--- src/rtl/systolic_pkg.sv ---
// ----------------------------------------------------------------------------
// systolic_pkg
// Shared types and helpers for the systolic feed scheduler.
//   state_t      : scheduler FSM state (idle, feeding, draining, done pulse)
//   Def*         : default operand widths and matrix dimensions
//   max_u        : larger of two unsigned values
//   clog2_min1   : $clog2 that never returns 0 (for counter/index widths)
//   feed_steps   : number of skewed feed steps F = N + M + L - 2
//   addr_width   : config address width covering the larger operand buffer
// ----------------------------------------------------------------------------
package systolic_pkg;

    typedef enum logic [1:0] {
        StIdle,
        StFeed,
        StDrain,
        StDone
    } state_t;

    localparam int unsigned DefWidthLeft = 4;
    localparam int unsigned DefWidthUp   = 4;
    localparam int unsigned DefM         = 3;
    localparam int unsigned DefN         = 4;
    localparam int unsigned DefL         = 3;

    function automatic int unsigned max_u(input int unsigned a, input int unsigned b);
        return (a > b) ? a : b;
    endfunction

    function automatic int unsigned clog2_min1(input int unsigned v);
        return (v > 1) ? $clog2(v) : 1;
    endfunction

    function automatic int unsigned feed_steps(input int unsigned m, input int unsigned n,
                                               input int unsigned l);
        return n + m + l - 2;
    endfunction

    function automatic int unsigned addr_width(input int unsigned m, input int unsigned n,
                                               input int unsigned l);
        return clog2_min1(max_u(m * n, n * l));
    endfunction

endpackage

--- src/rtl/systolic_operand_buf.sv ---
// ----------------------------------------------------------------------------
// systolic_operand_buf
// Operand register array with one write port and a combinational, diagonally
// skewed read of every lane for a given feed step.
//   LaneMajor = 1 : storage is lane-major (A: index lane*Inner + k)
//   LaneMajor = 0 : storage is inner-major (B: index k*Lanes + lane)
// Lane l at step s reads element k = s - l; lanes with k outside 0..Inner-1
// read zero.
// Ports:
//   clk      in   clock, rising edge (array has no reset)
//   i_we     in   write strobe (already qualified by the scheduler)
//   i_addr   in   row-major element index; out-of-range writes are dropped
//   i_wdata  in   element value
//   i_step   in   feed step to read
//   o_lanes  out  lane l at bits [l*Width +: Width]
// ----------------------------------------------------------------------------
module systolic_operand_buf #(
    parameter int unsigned Lanes     = 3,
    parameter int unsigned Inner     = 4,
    parameter int unsigned Width     = 4,
    parameter int unsigned AddrW     = 4,
    parameter int unsigned StepW     = 3,
    parameter bit          LaneMajor = 1'b1
) (
    input  logic                   clk,
    input  logic                   i_we,
    input  logic [AddrW-1:0]       i_addr,
    input  logic [Width-1:0]       i_wdata,
    input  logic [StepW-1:0]       i_step,
    output logic [Lanes*Width-1:0] o_lanes
);

    localparam int unsigned Depth = Lanes * Inner;
    localparam int unsigned IdxW  = (Depth > 1) ? $clog2(Depth) : 1;

    logic [Width-1:0] r_mem [Depth];
    logic             w_in_range;
    logic             w_we;

    assign w_in_range = (32'(i_addr) < Depth);
    assign w_we       = i_we && w_in_range;

    always_ff @(posedge clk) begin
        if (w_we) begin
            r_mem[i_addr[IdxW-1:0]] <= i_wdata;
        end
    end

    // A write landing on the same edge as the read must be visible, so the
    // write data is forwarded onto any lane reading that element.
    always_comb begin
        int k;
        int idx;
        o_lanes = '0;
        k       = 0;
        idx     = 0;
        for (int l = 0; l < int'(Lanes); l++) begin
            k = int'(i_step) - l;
            if (k >= 0 && k < int'(Inner)) begin
                idx = LaneMajor ? (l * int'(Inner) + k) : (k * int'(Lanes) + l);
                if (w_we && (32'(i_addr) == 32'(idx))) begin
                    o_lanes[l*Width +: Width] = i_wdata;
                end else begin
                    o_lanes[l*Width +: Width] = r_mem[idx[IdxW-1:0]];
                end
            end
        end
    end

endmodule

--- src/rtl/systolic_feed_scheduler.sv ---
// ----------------------------------------------------------------------------
// systolic_feed_scheduler
// Buffers operand matrices A (MxN) and B (NxL) written over a config port and,
// on start, streams them into a systolic array with per-lane diagonal skew,
// waits out the drain latency, then pulses done.
// Optional feature: define FEED_CYCLE_CNT_EN to add the cycle_count output.
// Ports:
//   clk          in   clock, rising edge
//   rst          in   asynchronous reset, active-high
//   cfg_we       in   operand write strobe (ignored while busy)
//   cfg_sel      in   0 = A buffer, 1 = B buffer
//   cfg_addr     in   row-major element index (A: i*N+k, B: k*L+j)
//   cfg_wdata    in   element value, LSBs used
//   start        in   start request, only accepted in idle
//   busy         out  high while feeding and draining
//   done         out  one-cycle completion pulse
//   valid_left   out  left bus carries a feed step
//   valid_up     out  up bus carries a feed step
//   left         out  lane i at bits [i*WIDTH_left +: WIDTH_left]
//   up           out  lane j at bits [j*WIDTH_up +: WIDTH_up]
//   cycle_count  out  (FEED_CYCLE_CNT_EN only) busy cycles of the last run
// ----------------------------------------------------------------------------
module systolic_feed_scheduler
    import systolic_pkg::*;
#(
    parameter int unsigned WIDTH_left = DefWidthLeft,
    parameter int unsigned WIDTH_up   = DefWidthUp,
    parameter int unsigned Mritx_M    = DefM,
    parameter int unsigned Mritx_N    = DefN,
    parameter int unsigned Mritx_L    = DefL,
    parameter int unsigned DRAIN_CYC  = Mritx_M + Mritx_L - 1,
    parameter int unsigned ADDR_W     = addr_width(Mritx_M, Mritx_N, Mritx_L)
) (
    input  logic                                   clk,
    input  logic                                   rst,
    input  logic                                   cfg_we,
    input  logic                                   cfg_sel,
    input  logic [ADDR_W-1:0]                      cfg_addr,
    input  logic [max_u(WIDTH_left, WIDTH_up)-1:0] cfg_wdata,
    input  logic                                   start,
    output logic                                   busy,
    output logic                                   done,
    output logic                                   valid_left,
    output logic                                   valid_up,
    output logic [Mritx_M*WIDTH_left-1:0]          left,
    output logic [Mritx_L*WIDTH_up-1:0]            up
`ifdef FEED_CYCLE_CNT_EN
    ,
    output logic [15:0]                            cycle_count
`endif
);

    localparam int unsigned F      = feed_steps(Mritx_M, Mritx_N, Mritx_L);
    localparam int unsigned StepW  = clog2_min1(F);
    localparam int unsigned DrainW = clog2_min1(DRAIN_CYC);
    localparam int unsigned LeftW  = Mritx_M * WIDTH_left;
    localparam int unsigned UpW    = Mritx_L * WIDTH_up;

    state_t            r_state;
    logic [StepW-1:0]  r_step;
    logic [DrainW-1:0] r_drain;
    logic              r_busy;
    logic              r_done;
    logic              r_valid;
    logic [LeftW-1:0]  r_left;
    logic [UpW-1:0]    r_up;

    state_t            w_state_nxt;
    logic [StepW-1:0]  w_step_nxt;
    logic [DrainW-1:0] w_drain_nxt;
    logic              w_busy_nxt;
    logic              w_done_nxt;
    logic              w_valid_nxt;
    logic [LeftW-1:0]  w_left_nxt;
    logic [UpW-1:0]    w_up_nxt;

    logic              w_we_a;
    logic              w_we_b;
    logic [StepW-1:0]  w_rd_step;
    logic [LeftW-1:0]  w_left_lanes;
    logic [UpW-1:0]    w_up_lanes;

    // Busy is low in idle and in the done cycle, so writes are accepted there.
    assign w_we_a = cfg_we && !r_busy && !cfg_sel;
    assign w_we_b = cfg_we && !r_busy && cfg_sel;

    // Outputs are registered, so the buffers are read one step ahead: step 0
    // while idle (for a start), step+1 while feeding.
    assign w_rd_step = (r_state == StFeed) ? (r_step + StepW'(1)) : '0;

    systolic_operand_buf #(
        .Lanes    (Mritx_M),
        .Inner    (Mritx_N),
        .Width    (WIDTH_left),
        .AddrW    (ADDR_W),
        .StepW    (StepW),
        .LaneMajor(1'b1)
    ) u_buf_a (
        .clk    (clk),
        .i_we   (w_we_a),
        .i_addr (cfg_addr),
        .i_wdata(cfg_wdata[WIDTH_left-1:0]),
        .i_step (w_rd_step),
        .o_lanes(w_left_lanes)
    );

    systolic_operand_buf #(
        .Lanes    (Mritx_L),
        .Inner    (Mritx_N),
        .Width    (WIDTH_up),
        .AddrW    (ADDR_W),
        .StepW    (StepW),
        .LaneMajor(1'b0)
    ) u_buf_b (
        .clk    (clk),
        .i_we   (w_we_b),
        .i_addr (cfg_addr),
        .i_wdata(cfg_wdata[WIDTH_up-1:0]),
        .i_step (w_rd_step),
        .o_lanes(w_up_lanes)
    );

    always_comb begin
        w_state_nxt = r_state;
        w_step_nxt  = r_step;
        w_drain_nxt = r_drain;
        w_busy_nxt  = 1'b0;
        w_done_nxt  = 1'b0;
        w_valid_nxt = 1'b0;
        w_left_nxt  = '0;
        w_up_nxt    = '0;
        unique case (r_state)
            StIdle: begin
                if (start) begin
                    w_state_nxt = StFeed;
                    w_step_nxt  = '0;
                    w_drain_nxt = '0;
                    w_busy_nxt  = 1'b1;
                    w_valid_nxt = 1'b1;
                    w_left_nxt  = w_left_lanes;
                    w_up_nxt    = w_up_lanes;
                end
            end
            StFeed: begin
                if (r_step == StepW'(F - 1)) begin
                    // Step counter holds at its last value on exit.
                    if (DRAIN_CYC == 0) begin
                        w_state_nxt = StDone;
                        w_done_nxt  = 1'b1;
                    end else begin
                        w_state_nxt = StDrain;
                        w_drain_nxt = '0;
                        w_busy_nxt  = 1'b1;
                    end
                end else begin
                    w_step_nxt  = r_step + StepW'(1);
                    w_busy_nxt  = 1'b1;
                    w_valid_nxt = 1'b1;
                    w_left_nxt  = w_left_lanes;
                    w_up_nxt    = w_up_lanes;
                end
            end
            StDrain: begin
                if (r_drain == DrainW'(DRAIN_CYC - 1)) begin
                    w_state_nxt = StDone;
                    w_done_nxt  = 1'b1;
                end else begin
                    w_drain_nxt = r_drain + DrainW'(1);
                    w_busy_nxt  = 1'b1;
                end
            end
            StDone: begin
                w_state_nxt = StIdle;
            end
            default: begin
                w_state_nxt = StIdle;
            end
        endcase
    end

    always_ff @(posedge clk or posedge rst) begin
        if (rst) begin
            r_state <= StIdle;
            r_step  <= '0;
            r_drain <= '0;
            r_busy  <= 1'b0;
            r_done  <= 1'b0;
            r_valid <= 1'b0;
            r_left  <= '0;
            r_up    <= '0;
        end else begin
            r_state <= w_state_nxt;
            r_step  <= w_step_nxt;
            r_drain <= w_drain_nxt;
            r_busy  <= w_busy_nxt;
            r_done  <= w_done_nxt;
            r_valid <= w_valid_nxt;
            r_left  <= w_left_nxt;
            r_up    <= w_up_nxt;
        end
    end

    assign busy       = r_busy;
    assign done       = r_done;
    assign valid_left = r_valid;
    assign valid_up   = r_valid;
    assign left       = r_left;
    assign up         = r_up;

`ifdef FEED_CYCLE_CNT_EN
    logic [15:0] r_cycle_cnt;

    always_ff @(posedge clk or posedge rst) begin
        if (rst) begin
            r_cycle_cnt <= '0;
        end else if (r_state == StIdle && start) begin
            r_cycle_cnt <= '0;
        end else if (r_busy && r_cycle_cnt != 16'hFFFF) begin
            r_cycle_cnt <= r_cycle_cnt + 16'd1;
        end
    end

    assign cycle_count = r_cycle_cnt;
`endif

endmodule

--- config.mk ---
export PLATFORM = asap7
export DESIGN_NAME = systolic_feed_scheduler
export DESIGN_NICKNAME = d
export VERILOG_FILES = /design/src/rtl/systolic_pkg.sv /design/src/rtl/systolic_operand_buf.sv /design/src/rtl/systolic_feed_scheduler.sv
export SDC_FILE = /design/constraint.sdc
export NUM_CORES = 1
export LEC_CHECK = 0
export ABC_AREA = 1
export BUFFER_PORTS_ARGS = -buffer_cell BUFx2_ASAP7_75t_R
export CAP_MARGIN = 20
export CORE_UTILIZATION = 30
export CORNER = WC
export DETAILED_ROUTE_END_ITERATION = 8
export PLACE_DENSITY = 0.54
export SETUP_SLACK_MARGIN = 30.0
export SYNTH_ARGS = -nofsm -noshare
export SYNTH_HDL_FRONTEND = slang
export SYNTH_SLANG_ARGS = --single-unit
--- constraint.sdc ---
# times in ps, capacitances in fF
create_clock -name clk -period 580 [get_ports clk]
set_clock_uncertainty 5 [all_clocks]
set_input_delay 116 -clock clk [delete_from_list [all_inputs] [get_ports clk]]
set_output_delay 116 -clock clk [all_outputs]
set_load 10 [all_outputs]
# After elaboration in Yosys (flattened, before gate mapping)

Memories as Yosys holds them, arrays and structs flattened.
Cells that the tools add are included.

Bits in writable memories: 96
Output and inout port bits: 28
Memories kept: 2
Input port bits: 13
Register bits after elaboration: 35

Add/sub/neg operators: 8
Multiplexer cells: 40
Multiply operators: 3
Reduce and logical (&&, ||, !) cells: 22
Order comparisons: 7
Equality and inequality tests: 16

Memories:

| name          | words | width | read ports | clocked after memory_dff | wr ports | line                       | text |
|---|---|---|---|---|---|---|---|
| u_buf_a.r_mem | 12    | 4     | 3          | 0                        | 1        | systolic_operand_buf.sv:36 | `logic [Width-1:0] r_mem [Depth];` |
| u_buf_b.r_mem | 12    | 4     | 3          | 0                        | 1        | systolic_operand_buf.sv:36 |  |

Operator list:

| cell                                                                | count |
|---|---|
| equality test 4 x 32 -> 1 bit                                       | 4 |
| greater-or-equal comparator 32 x 1 -> 1 bit (second input constant) | 2 |
| less-than comparator 32 x 4 -> 1 bit (second input constant)        | 2 |
| multiplier 32 x 3 -> 32 bit (second input constant)                 | 2 |
| two-way mux 12 bit                                                  | 4 |
| two-way mux 4 bit                                                   | 12 |
| one-hot mux 12 bit (2 select lines)                                 | 2 |
| adder 32 x 2 -> 32 bit (second input constant)                      | 1 |
| adder 32 x 3 -> 32 bit (second input constant)                      | 1 |
| adder 4 x 32 -> 32 bit (first input constant)                       | 1 |
| adder 5 x 32 -> 32 bit (first input constant)                       | 1 |
| two-way mux 3 bit                                                   | 5 |
| logical AND 1 bit                                                   | 14 |
| two-way mux 1 bit                                                   | 9 |
| one-hot mux 3 bit (3 select lines)                                  | 1 |
| != test 2 bit (second input constant)                               | 4 |
| one-hot mux 2 bit (4 select lines)                                  | 1 |
| adder 3 x 1 -> 3 bit (second input constant)                        | 2 |
| equality test 3 bit (second input constant)                         | 2 |
| two-way mux 2 bit                                                   | 3 |
| one-hot mux 3 bit (2 select lines)                                  | 1 |
| AND reduction 3 bit                                                 | 2 |
| equality test 4 x 5 -> 1 bit                                        | 1 |
| multiplier 3 x 2 -> 5 bit (second input constant)                   | 1 |
| 16 further kinds                                                    | 18 |

# Longest topological paths before layout

Gate-level depths: netlist (run 1).

Depth in word-level cells: 11
Mapped depth: 12

# Hierarchy

Synthesis (run 1) repeated with hierarchy kept, for this count alone.

Cells, all modules: 1011
Area, all modules: 126.073 µm²

By module, submodules not included:

| module                          | times used | area each (µm²) | sequential area each (µm²) | cells an instance |
|---|---|---|---|---|
| systolic_operand_buf at u_buf_b | 1          | 54.631          | 13.997                     | 463 |
| systolic_operand_buf at u_buf_a | 1          | 47.487          | 13.997                     | 396 |
| systolic_feed_scheduler         | 1          | 23.955          | 13.268                     | 152 |

# Worst setup path after synthesis (run 1)

Ideal clock, no wire load.

Kind: register to register
From: register r_state[1]
To: register r_up[10] (netlist: up[10])
Stages on the path, launching flop included: 11
Required time: 540.2 ps
Path slack: 71.5 ps
Clock period less this slack: 508.5 ps
Path buffers: 1
Arrival: 468.7 ps
Path through: DFFASRHQNx1 > INVx2 > NOR2x2 > NAND3x1 > BUFx6f > OAI21x1 > NAND3x2 > NAND3x1 > AOI21x1 > NOR2x2 > NOR2x2

Longest elaborated chain between the ends: 11
Elaborated cells on any way between the ends: 17
Those cells by class: add/sub: 2; mul: 1; order compare: 2; eq/ne: 2; mux: 6; reduce/logical: 3; memory: 1

Ends and longest elaborated chain:

| item                                                                                 | line                           | text |
|---|---|---|
| start: declaration                                                                   | systolic_feed_scheduler.sv:59  | `state_t r_state;` |
| start signal: assignment                                                             | systolic_feed_scheduler.sv:183 | `r_state <= StIdle;` |
| start signal: assignment                                                             | systolic_feed_scheduler.sv:192 | `r_state <= w_state_nxt;` |
| parallel branches: the longest is 10 deep, another holds multiplier 32 x 3 -> 32 bit | --                             |  |
| one-hot mux 12 bit (2 select lines) (*)                                              | systolic_feed_scheduler.sv:132 | `unique case (r_state)` |
| named net w_up_nxt[10]                                                               | systolic_feed_scheduler.sv:75  | `logic [UpW-1:0] w_up_nxt;` |
| end signal: assignment                                                               | systolic_feed_scheduler.sv:199 | `r_up <= w_up_nxt;` |
| end: declaration                                                                     | systolic_feed_scheduler.sv:66  | `logic [UpW-1:0] r_up;` |

Mark *: on every way through the listed nets, which the timed path passes.
A chain may end at the register's enable or synchronous reset.

# Final worst setup path (run 1)

From: register r_state[1]
To: register r_up[2] (netlist: up[2])

Longest elaborated chain between the ends: 9
Elaborated cells on any way between the ends: 15
Those cells by class: mul: 1; order compare: 2; eq/ne: 2; mux: 6; reduce/logical: 3; memory: 1

Ends and longest elaborated chain:

| item                                                                              | line |
|---|---|
| parallel branches: the longest is 8 deep, another holds multiplier 3 x 2 -> 5 bit | -- |
| one-hot mux 12 bit (2 select lines) (*)                                           | systolic_feed_scheduler.sv:132 |
| named net w_up_nxt[2]                                                             | systolic_feed_scheduler.sv:75 |

Marks and branches as above.

==> reports/results.tsv, run 1 <==
stage	metric	value	unit
cells_and_area	Post-Route Utilization	0.3394	
cts	Longest Clk Path Bufs	2	
worst_setup_path	Worst Setup Start Kind	flip-flop	
timing	RSZ-0062 raised after global routing	false	
cts	Root Buffer	BUFx4	
cells_and_area	FF+latch area	41.26	µm²
worst_setup_path	flop-to-flop setup slack	42	ps
worst_hold_path	HP Class	in -> async	
power	leakage	1407	nW
place	pre-CTS setup slack	25.51	ps
cts	clock slew at reported path FFs	23	ps
worst_setup_path	CP top delay family	simple AND/OR/NAND/NOR gates	
cells_and_area	Area Overhead vs Synth	11.29	%
logic_synthesis	#FFs+latches synth	131	
cts	clock insertion delay at the later pin of the skew report	127	ps
power	worst vdd ir	0.002877	V
timing	fin crit share	0.9273	
global_route	pin count of the biggest net entering global routing	30	
worst_setup_path	worst path required time	667	ps
power	pwr dens	10360	nW/µm²
logic_synthesis	post-synthesis sequential area ratio	0.3640	
outcome	run status	complete, no violations	
place	DP Wirelength	1.870	mm
place	Buffers on Ports	40	
cells_and_area	footprint of the multi-input gates	62.58	µm²
cells_and_area	n_diodes	0	
worst_setup_path	delay of the slowest cell on the worst path	135	ps
detailed_routing	iteration-0 DRC count of the detailed router	117	
cells_and_area	share of post-route cells with drive strength above 1	0.2402	
detailed_routing	via count	7636	
detailed_routing	final WL	2.524	mm
detailed_routing	DRT Pass-1 Iters	3	
global_route	vias in the first global route	6833	
floorplan	standard-cell rows	71	
worst_setup_path	Worst R2R Path Depth	10	
cts	H-Tree Depth	4	
place	Inst Count DP	1093	
detailed_routing	# DRC	0	
logic_synthesis	Synth warnings	1	
worst_setup_path	crit-path cells	INVx2 -> NOR2x2 -> NAND2x2 -> XOR2x2 -> NAND2x1 -> NOR2x1 -> NAND2x2 -> OR2x6 -> OAI21x1 -> NOR2x2	
worst_setup_path	Crit path depth	10	
logic_synthesis	Mapped Cells	907	
logic_synthesis	mapped cell area	113.3	µm²
timing	Rel. slew slack	0.3153	
worst_setup_path	CP Max Fanout	6	
cells_and_area	Nets	999	
timing	Period minus WS final	537.8	ps
logic_synthesis	Synth Area per Inst	0.1250	µm²
timing	measured slew at the worst slew-check pin	219.1	ps
timing	Fmax	1859	MHz
timing	TNS Setup	0	ps
floorplan	Die ar.	459.5	µm²
worst_setup_path	WP data arrival	625	ps
worst_setup_path	Slowest-stage cell, CP	DFFASRHQNx1	
worst_setup_path	crit end category	flip-flop	
floorplan	initial core utilization	0.3050	
timing	Max Slew Vio Count	0	
cts	TritonCTS clock tree	built	
floorplan	Die Y	21.44	µm
job	Max-Cap Viols	0	
timing	final hold violation count	0	
detailed_routing	drt via density	6.692	
cells_and_area	Layout fillers	1790	
timing	count of final setup violators	0	
cts	Sink Count	131	
global_route	first-pass GRT wire length	3.822	mm
cts	CTS Buf Count	17	
global_route	All-Layer GR Usage	0.06784	
worst_setup_path	critical path class	reg -> reg	
floorplan	die width	21.44	µm
floorplan	num ports	41	
place	RePlAce Congestion	0.5678	
worst_setup_path	worst path buffer plus inverter count	1	
detailed_routing	ANT nets after route	0	
timing	worst setup margin	42.17	ps
logic_synthesis	Synth cell types	39	
global_route	GRT overflow	0	
detailed_routing	drt wl/cell	2.212	µm
floorplan	core region area	371.6	µm²
cells_and_area	Post-Layout Cell Count	1141	
## synthesized netlist by cell type (all sizes together)
cell type  number  share of area
AO32            1         0.0010
OA22            3         0.0039
BUF            55          0.045
AND5            4         0.0041
NAND3          12          0.020
OA21           34          0.031
NOR3            2         0.0040
OAI22           1         0.0013
OR3             6         0.0046
OR2             7         0.0062
DFFASRHQN      35           0.12
OR4             8         0.0072
AND2           22          0.017
AND4            3         0.0027
XOR2           11          0.016
INV           102          0.042
DFFHQN         96           0.25
AND3           11         0.0085
TIEHI           1        0.00039
NAND2          79          0.064
AOI21          32          0.033
OAI21          73          0.075
AO21          151           0.12
OA211           1         0.0010
NOR2          157           0.13
## registers in the layout, summed over array words and instances, names as in the netlist
signal,flops
r_step,3
done,1
valid_left,1
u_buf_a.r_mem,48
r_drain,3
busy,1
left,12
r_state,2
up,12
u_buf_b.r_mem,48
## layout by cell type, fill, tap and decap left out, types with 2 or more instances in the layout
cell type	n
INVx2	12
OR4x1	8
INVx1	87
NAND2x1	73
TIEHIx1	35
DFFASRHQNx1	35
AND5x1	4
OA21x2	34
BUFx4f	6
AND2x2	21
NAND3x1	7
NOR2x2	22
BUFx3	2
INVx3	6
BUFx10	16
AND3x1	11
INVx5	5
NAND3x2	5
NOR2x1	135
BUFx2	70
OA22x2	3
AOI21x1	32
OR3x1	6
NAND2x2	6
BUFx6f	7
DFFHQNx1	96
OR2x2	6
AND4x1	3
OAI21x1	73
XOR2x2	11
AO21x1	151
## final timing paths
path / from / endpoint
min in group clk: start / valid_left$_DFF_PP0_
worst max register to register: r_state[1]$_DFFE_PP0P_ / up[2]$_DFF_PP0_
max in group asynchronous: rst / up[11]$_DFF_PP0_
worst min-delay path: rst / up[5]$_DFF_PP0_
worst min register to register: r_drain[2]$_DFFE_PP0P_ / r_drain[2]$_DFFE_PP0P_
worst max-delay path: r_state[1]$_DFFE_PP0P_ / up[2]$_DFF_PP0_
## timing repair
item,CTS,global route
hold endpoints to repair,0,0
gates cloned,0,0
gates resized for setup,2,6
hold buffers,0,0
pin swaps,0,5
setup endpoints to repair,5,15
setup buffers,1,15
## power by group
part	leakage (nW)	internal [mW]	total, mW	switching (mW)
Clock	102	0.127	0.218	0.0901
Combinational	934	0.289	0.736	0.446
Sequential	371	0.315	0.354	0.0388
Total	1410	0.731	1.31	0.575
## stage by stage
step	hold WS (ps)	power (mW)	area [µm²]
final	34.39	1.307	126.1
after global routing	34.06	1.360	126.1
after CTS	33.99	1.291	124.4
after detailed placement	85.99	1.072	119.0
after global placement	85.93	1.071	119.0
after floorplan	83.25	0.9979	114.8
## routing by layer
metal | part of all wire | wire length [µm] | GRT usage
M7 | 0 | 0 | 0
M6 | 0 | 0 | 0
M5 | 0.015 | 37 | 0.01315
M4 | 0.060 | 152 | 0.01721
M3 | 0.49 | 1235 | 0.1371
M2 | 0.44 | 1098 | 0.1618
## layout make-up
cell class	count	area share
clock buffers	23	0.03479
clock inverters	9	0.006473
inverters	102	0.03768
multi-input cells	618	0.4961
flip-flops and latches	131	0.3271
well taps	142	0.03282
tie cells	35	0.01214
repair buffers	81	0.05294
## kinds of logic after synthesis
family | Yosys count | share of synthesized area
xor gates and xnor gates | 11 | 0.01556
other | 1 | 0.0003859
and+or+nand+nor | 311 | 0.2713
DFF | 131 | 0.3640
AOI/OAI and AO/OA | 296 | 0.2624
buffers and inverters | 157 | 0.08631
(Power assumes the default switching activity.)
==> run 2: changes to the inputs <==
Settings changed: SKIP_CTS_REPAIR_TIMING from default to 1, SYNTH_HIERARCHICAL from default to 1, SYNTH_MINIMUM_KEEP_SIZE from default to 0.
==> reports/results.tsv, run 2 <==
stage	metric	value	unit
cells_and_area	commonest cells after routing, fill and taps aside	NAND2x1, NOR2x1, DFFHQNx1	
cells_and_area	share of post-route cells with drive strength above 1	0.3026	
detailed_routing	ANT nets after route	0	
timing	measured slew at the worst slew-check pin	234.5	ps
cts	CTS Buf Count	17	
global_route	GRT overflow	0	
cts	Root Buffer	BUFx4	
cts	clock slew at reported path FFs	24	ps
floorplan	core region area	414.4	µm²
worst_setup_path	crit end category	flip-flop	
global_route	pin count of the biggest net entering global routing	36	
power	leakage	1627	nW
cts	Sink Count	131	
timing	count of final setup violators	0	
power	worst vdd ir	0.004331	V
cells_and_area	Layout fillers	2015	
worst_setup_path	worst r2r src	r_state[1]$_DFFE_PP0P_	
logic_synthesis	mapped cell area	126.1	µm²
timing	final hold violation count	0	
worst_setup_path	R2R Path End	up[0]$_DFF_PP0_	
floorplan	Die Y	22.50	µm
power	Tot Pwr	1.963	mW
logic_synthesis	most numerous cell types in the synthesized netlist	NAND2x1, NOR2x1, DFFHQNx1	
place	DP Wirelength	1.906	mm
cells_and_area	Post-Route Utilization	0.3455	
logic_synthesis	Synth Flop Type	DFFHQNx1	
logic_synthesis	Synth cell types	36	
logic_synthesis	top-area cell type share of the netlist area	0.2220	
cts	Longest Clk Path Bufs	2	
timing	Rel. slew slack	0.2671	
power	pwr dens	13710	nW/µm²
worst_setup_path	CP Max Fanout	17	
cts	TritonCTS clock tree	built	
place	RePlAce Congestion	0.5559	
place	pre-CTS setup slack	-11.05	ps
worst_setup_path	critical path class	reg -> reg	
cells_and_area	Nets	1137	
detailed_routing	# DRC	0	
cells_and_area	most common cell after layout, fill and taps aside	NAND2x1	
place	Buffers on Ports	40	
floorplan	standard-cell rows	75	
timing	worst setup margin	3.524	ps
timing	fin crit share	0.9939	
detailed_routing	iteration-0 DRC count of the detailed router	63	
worst_setup_path	WP data arrival	663	ps
worst_setup_path	Worst Setup Start Kind	flip-flop	
worst_setup_path	worst path required time	667	ps
timing	Period minus WS final	576.5	ps
logic_synthesis	Post-synth ARST share	0.2672	
timing	Fmax	1735	MHz
detailed_routing	via count	8300	
cells_and_area	Area Overhead vs Synth	13.59	%
detailed_routing	DRT Pass-1 Iters	3	
global_route	vias in the first global route	7451	
cells_and_area	n_diodes	0	
timing	Max Slew Vio Count	0	
detailed_routing	drt wl/cell	1.984	µm
detailed_routing	wl on M2	1.188	mm
cts	H-Tree Depth	4	
timing	TNS Setup	0	ps
logic_synthesis	area leader, netlist	DFFHQNx1	
global_route	All-Layer GR Usage	0.06211	
worst_hold_path	HP Class	in -> async	
detailed_routing	M4 WL	131	µm
logic_synthesis	Synth warnings	34	
logic_synthesis	Synth Area per Inst	0.1247	µm²
worst_setup_path	flop-to-flop setup slack	4	ps
global_route	first-pass GRT wire length	3.984	mm
logic_synthesis	#FFs+latches synth	131	
timing	RSZ-0062 raised after global routing	true	
detailed_routing	M3 WL post-DR	1.193	mm
floorplan	Die ar.	506.2	µm²
detailed_routing	final WL	2.553	mm
floorplan	die width	22.50	µm
worst_setup_path	Worst R2R Path Depth	14	
job	Max-Cap Viols	0	
logic_synthesis	top cells by area, synth	DFFHQNx1, NAND2x1, DFFASRHQNx1	
floorplan	num ports	41	
logic_synthesis	post-synthesis sequential area ratio	0.3273	
outcome	run status	complete, no violations	
detailed_routing	drt via density	6.449	
logic_synthesis	Mapped Cells	1011	
floorplan	initial core utilization	0.3042	
logic_synthesis	top-count cell post-synth	NAND2x1	
cts	clock insertion delay at the later pin of the skew report	126	ps
[run 2: changes by cell type after synthesis, moves of 7 or more]
cell | before | now
OR4x1 | 8 | 0
OR3x1 | 6 | 21
AOI21x1 | 32 | 52
NAND3x1 | 9 | 29
OA21x2 | 34 | 72
NOR2x1 | 135 | 118
AND2x4 | 1 | 17
NOR2x2 | 22 | 15
BUFx2 | 33 | 49
OAI21x1 | 73 | 84
NAND2x1 | 74 | 157
AO21x1 | 151 | 67
[run 2: cell type report]
cell class / count / area, µm² / area share
clock buffer: 21 / 3.893 / 0.02718
timing repair buffer: 130 / 12.19 / 0.08512
sequential: 131 / 41.26 / 0.2881
tie: 35 / 1.531 / 0.01069
tap: 150 / 4.374 / 0.03054
timing repair inverter: 1 / 0.05832 / 0.0004072
inverter: 99 / 4.870 / 0.03401
clock inverter: 11 / 0.9477 / 0.006618
multi-input combinational: 709 / 74.08 / 0.5173
[run 2: worst max path at each step]
stage / startpoint / end / slack [ps] / depth (start not counted)
after floorplan: r_step[0]$_DFFE_PP0P_ / up[0]$_DFF_PP0_ / -73 / 16
after global placement: r_step[1]$_DFFE_PP0P_ / left[4]$_DFF_PP0_ / -9 / 12
after detailed placement: r_step[1]$_DFFE_PP0P_ / left[4]$_DFF_PP0_ / -11 / 12
after CTS: r_step[1]$_DFFE_PP0P_ / left[4]$_DFF_PP0_ / -17 / 12
after global routing: r_step[1]$_DFFE_PP0P_ / up[0]$_DFF_PP0_ / -15 / 14
final: r_state[1]$_DFFE_PP0P_ / up[0]$_DFF_PP0_ / 4 / 14
[run 2: worst max-delay path: stages, from the launching register on]
cell and delay (ps):
DFFASRHQNx1 109, INVx4 21, NOR2x2 23, AND2x2 39, OAI21x1 21, INVx3 36, XOR2x2 71, BUFx12f 37
OAI21x1 21, NAND2x1 29, AOI21x1 21, AOI21x1 27, NOR2x1 27, NOR2x2 20, AND2x4 28
[run 2: per-layer routing]
layer	part of all wire	global-route usage
M2	0.47	0.1589
M4	0.051	0.01394
M6	0	0
M3	0.47	0.1162
M5	0.016	0.01463
M7	0	0
[run 2: logic make-up (layout without fill, tap and decap cells)]
logic type             Yosys count  in the layout  synth area share
AND/OR/NAND/NOR                413            413            0.3224
AO/OA/AOI/OAI                  277            277            0.2329
buffers and inverters          170            262           0.09263
flip-flops                     131            131            0.3273
XOR/XNOR                        19             19           0.02440
other                            1             35         0.0003469
[run 2: report_power, final]
part,internal [mW],switching [mW]
registers,0.292,0.0341
logic,0.626,0.802
clock network,0.115,0.0907
[run 2: per-stage QoR]
stage               cells  instance area (µm²)  hold slack [ps]
finish               1287                143.2            45.04
detailed placement   1228                134.7            91.43
floorplan            1045                127.9            89.43
global placement     1228                134.7            91.32
CTS                  1260                139.5            44.03
global route         1287                143.2            43.99
==> run 3: changes to the inputs <==
Settings changed: CTS_BUF_LIST from default to BUFx8_ASAP7_75t_R BUFx16f_ASAP7_75t_R, GPL_TIMING_DRIVEN from default to 0.
==> reports/results.tsv, run 3 (same netlist as run 2, synthesis figures left out) <==
stage	metric	value	unit
floorplan	initial core utilization	0.3042	
global_route	first-pass GRT wire length	4.046	mm
global_route	All-Layer GR Usage	0.06403	
timing	RSZ-0062 raised after global routing	true	
detailed_routing	# DRC	0	
floorplan	Die ar.	506.2	µm²
detailed_routing	M3 WL post-DR	1.243	mm
place	Post-DP Area	135.6	µm²
cells_and_area	post-route cell area	145.8	µm²
timing	final hold violation count	0	
cells_and_area	most common cell after layout, fill and taps aside	NAND2x1	
place	DP Wirelength	1.992	mm
cts	Longest Clk Path Bufs	2	
timing	Period minus WS final	648.4	ps
power	worst vdd ir	0.004658	V
place	RePlAce Congestion	0.5610	
place	pre-CTS setup slack	-118.2	ps
cells_and_area	n_diodes	0	
floorplan	num ports	41	
detailed_routing	wl on M2	1.185	mm
cells_and_area	Nets	1147	
power	leakage	1699	nW
global_route	GRT overflow	0	
worst_setup_path	CP startpoint	r_step[0]$_DFFE_PP0P_	
worst_setup_path	Worst Setup Start Kind	flip-flop	
power	switching share of power	0.4643	
job	Max-Cap Viols	0	
power	Clock power frac	0.142	
outcome	run status	complete, but fails checks	
power	Seq pwr share	0.165	
timing	worst setup margin	-68.39	ps
cts	clock insertion delay at the later pin of the skew report	114	ps
place	Buffers on Ports	40	
worst_setup_path	worst path required time	653	ps
global_route	vias in the first global route	7492	
detailed_routing	Max Used Layer	M5	
worst_setup_path	crit end category	flip-flop	
power	Comb pwr share	0.693	
cts	clock slew at reported path FFs	18	ps
detailed_routing	M4 WL	138	µm
power	Tot Pwr	1.996	mW
worst_setup_path	CP Max Fanout	6	
cells_and_area	Area Overhead vs Synth	15.62	%
cts	Sink Count	131	
power	sw power	0.9268	mW
cts	H-Tree Depth	4	
power	pwr dens	13690	nW/µm²
worst_hold_path	HP Class	in -> async	
timing	TNS Setup	-971.4	ps
floorplan	core region area	414.4	µm²
detailed_routing	final WL	2.612	mm
cells_and_area	Post-Route Utilization	0.3517	
worst_setup_path	WP data arrival	721	ps
floorplan	die width	22.50	µm
timing	Max Slew Vio Count	0	
timing	Rel. slew slack	0.6192	
detailed_routing	via count	8279	
cts	Root Buffer	BUFx8	
cts	TritonCTS clock tree	built	
global_route	pin count of the biggest net entering global routing	17	
worst_setup_path	critical path class	reg -> reg	
cells_and_area	commonest cells after routing, fill and taps aside	NAND2x1, NOR2x1, BUFx2	
worst_setup_path	worst r2r src	r_step[0]$_DFFE_PP0P_	
worst_setup_path	Worst R2R Path Depth	14	
outcome	violated checks	negative setup slack	
cts	CTS Buf Count	17	
place	Inst Count DP	1237	
timing	Fmax	1542	MHz
power	Pint	1.067	mW
cells_and_area	share of post-route cells with drive strength above 1	0.3028	
timing	measured slew at the worst slew-check pin	121.9	ps
timing	count of final setup violators	20	
detailed_routing	drt via density	6.388	
detailed_routing	DRT Pass-1 Iters	3	
floorplan	Die Y	22.50	µm
cells_and_area	Post-Layout Cell Count	1296	
timing	fin crit share	1.118	
detailed_routing	ANT nets after route	0	
floorplan	standard-cell rows	75	
timing	Hold Slack	10.98	ps
detailed_routing	iteration-0 DRC count of the detailed router	151	
detailed_routing	drt wl/cell	2.015	µm
## run 3: changes by cell type in the layout (fill, tap and decap cells not counted), moves of 3 or more
cell	before	now
BUFx10	17	1
BUFx16f	0	19
BUFx2	90	109
BUFx3	15	9
BUFx6f	20	14
INVx1	85	88
INVx2	6	10
INVx3	8	5
INVx5	6	1
## run 3: area by class of cell
class | count | area, µm²
Multi-Input combinational cell | 709 | 73.83
Sequential cell | 131 | 41.26
Clock inverter | 11 | 0.6707
Tap cell | 150 | 4.374
Buffer | 71 | 7.348
Fill cell | 1946 | 268.7
Timing Repair Buffer | 70 | 5.526
Tie cell | 35 | 1.531
Inverter | 99 | 4.957
Clock buffer | 20 | 6.269
## run 3: power groups by stage
stage	sequential (mW)	combinational [mW]	clock (mW)
after CTS	0.330	1.32	0.287
after detailed placement	0.335	1.32	0
final	0.329	1.38	0.284
after floorplan	0.331	1.18	0
after global placement	0.336	1.31	0
after global routing	0.332	1.46	0.295
## run 3: worst max-delay path: stages, from the launching register on
cell and delay [ps]:
DFFASRHQNx1 117, NOR2x1 35, NAND2x1 28, NAND2x2 27, AOI21x1 26, BUFx12 52, BUFx6f 32, XOR2x2 53
AOI21x1 32, XOR2x2 74, INVx3 23, OAI21x1 27, NOR2x1 26, NOR2x1 21, AND2x4 29
## run 3: metal layers
layer / global-route usage / up-vias
M7: 0 / -
M6: 0 / 0
M5: 0.01519 / 0
M4: 0.01501 / 34
M3: 0.1240 / 243
M2: 0.1579 / 4569
M1: - / 3433
## run 3: worst paths after layout
check                                           endpoint  slack, ps
hold / removal                           up[6]$_DFF_PP0_         11
hold reg to reg            u_buf_b/r_mem[9][1]$_DFFE_PP_         93
min in group clk           u_buf_a/r_mem[3][1]$_DFFE_PP_         54
setup / recovery                         up[7]$_DFF_PP0_        -68
setup reg to reg                         up[7]$_DFF_PP0_        -68
max in group asynchronous              left[9]$_DFF_PP0_        433
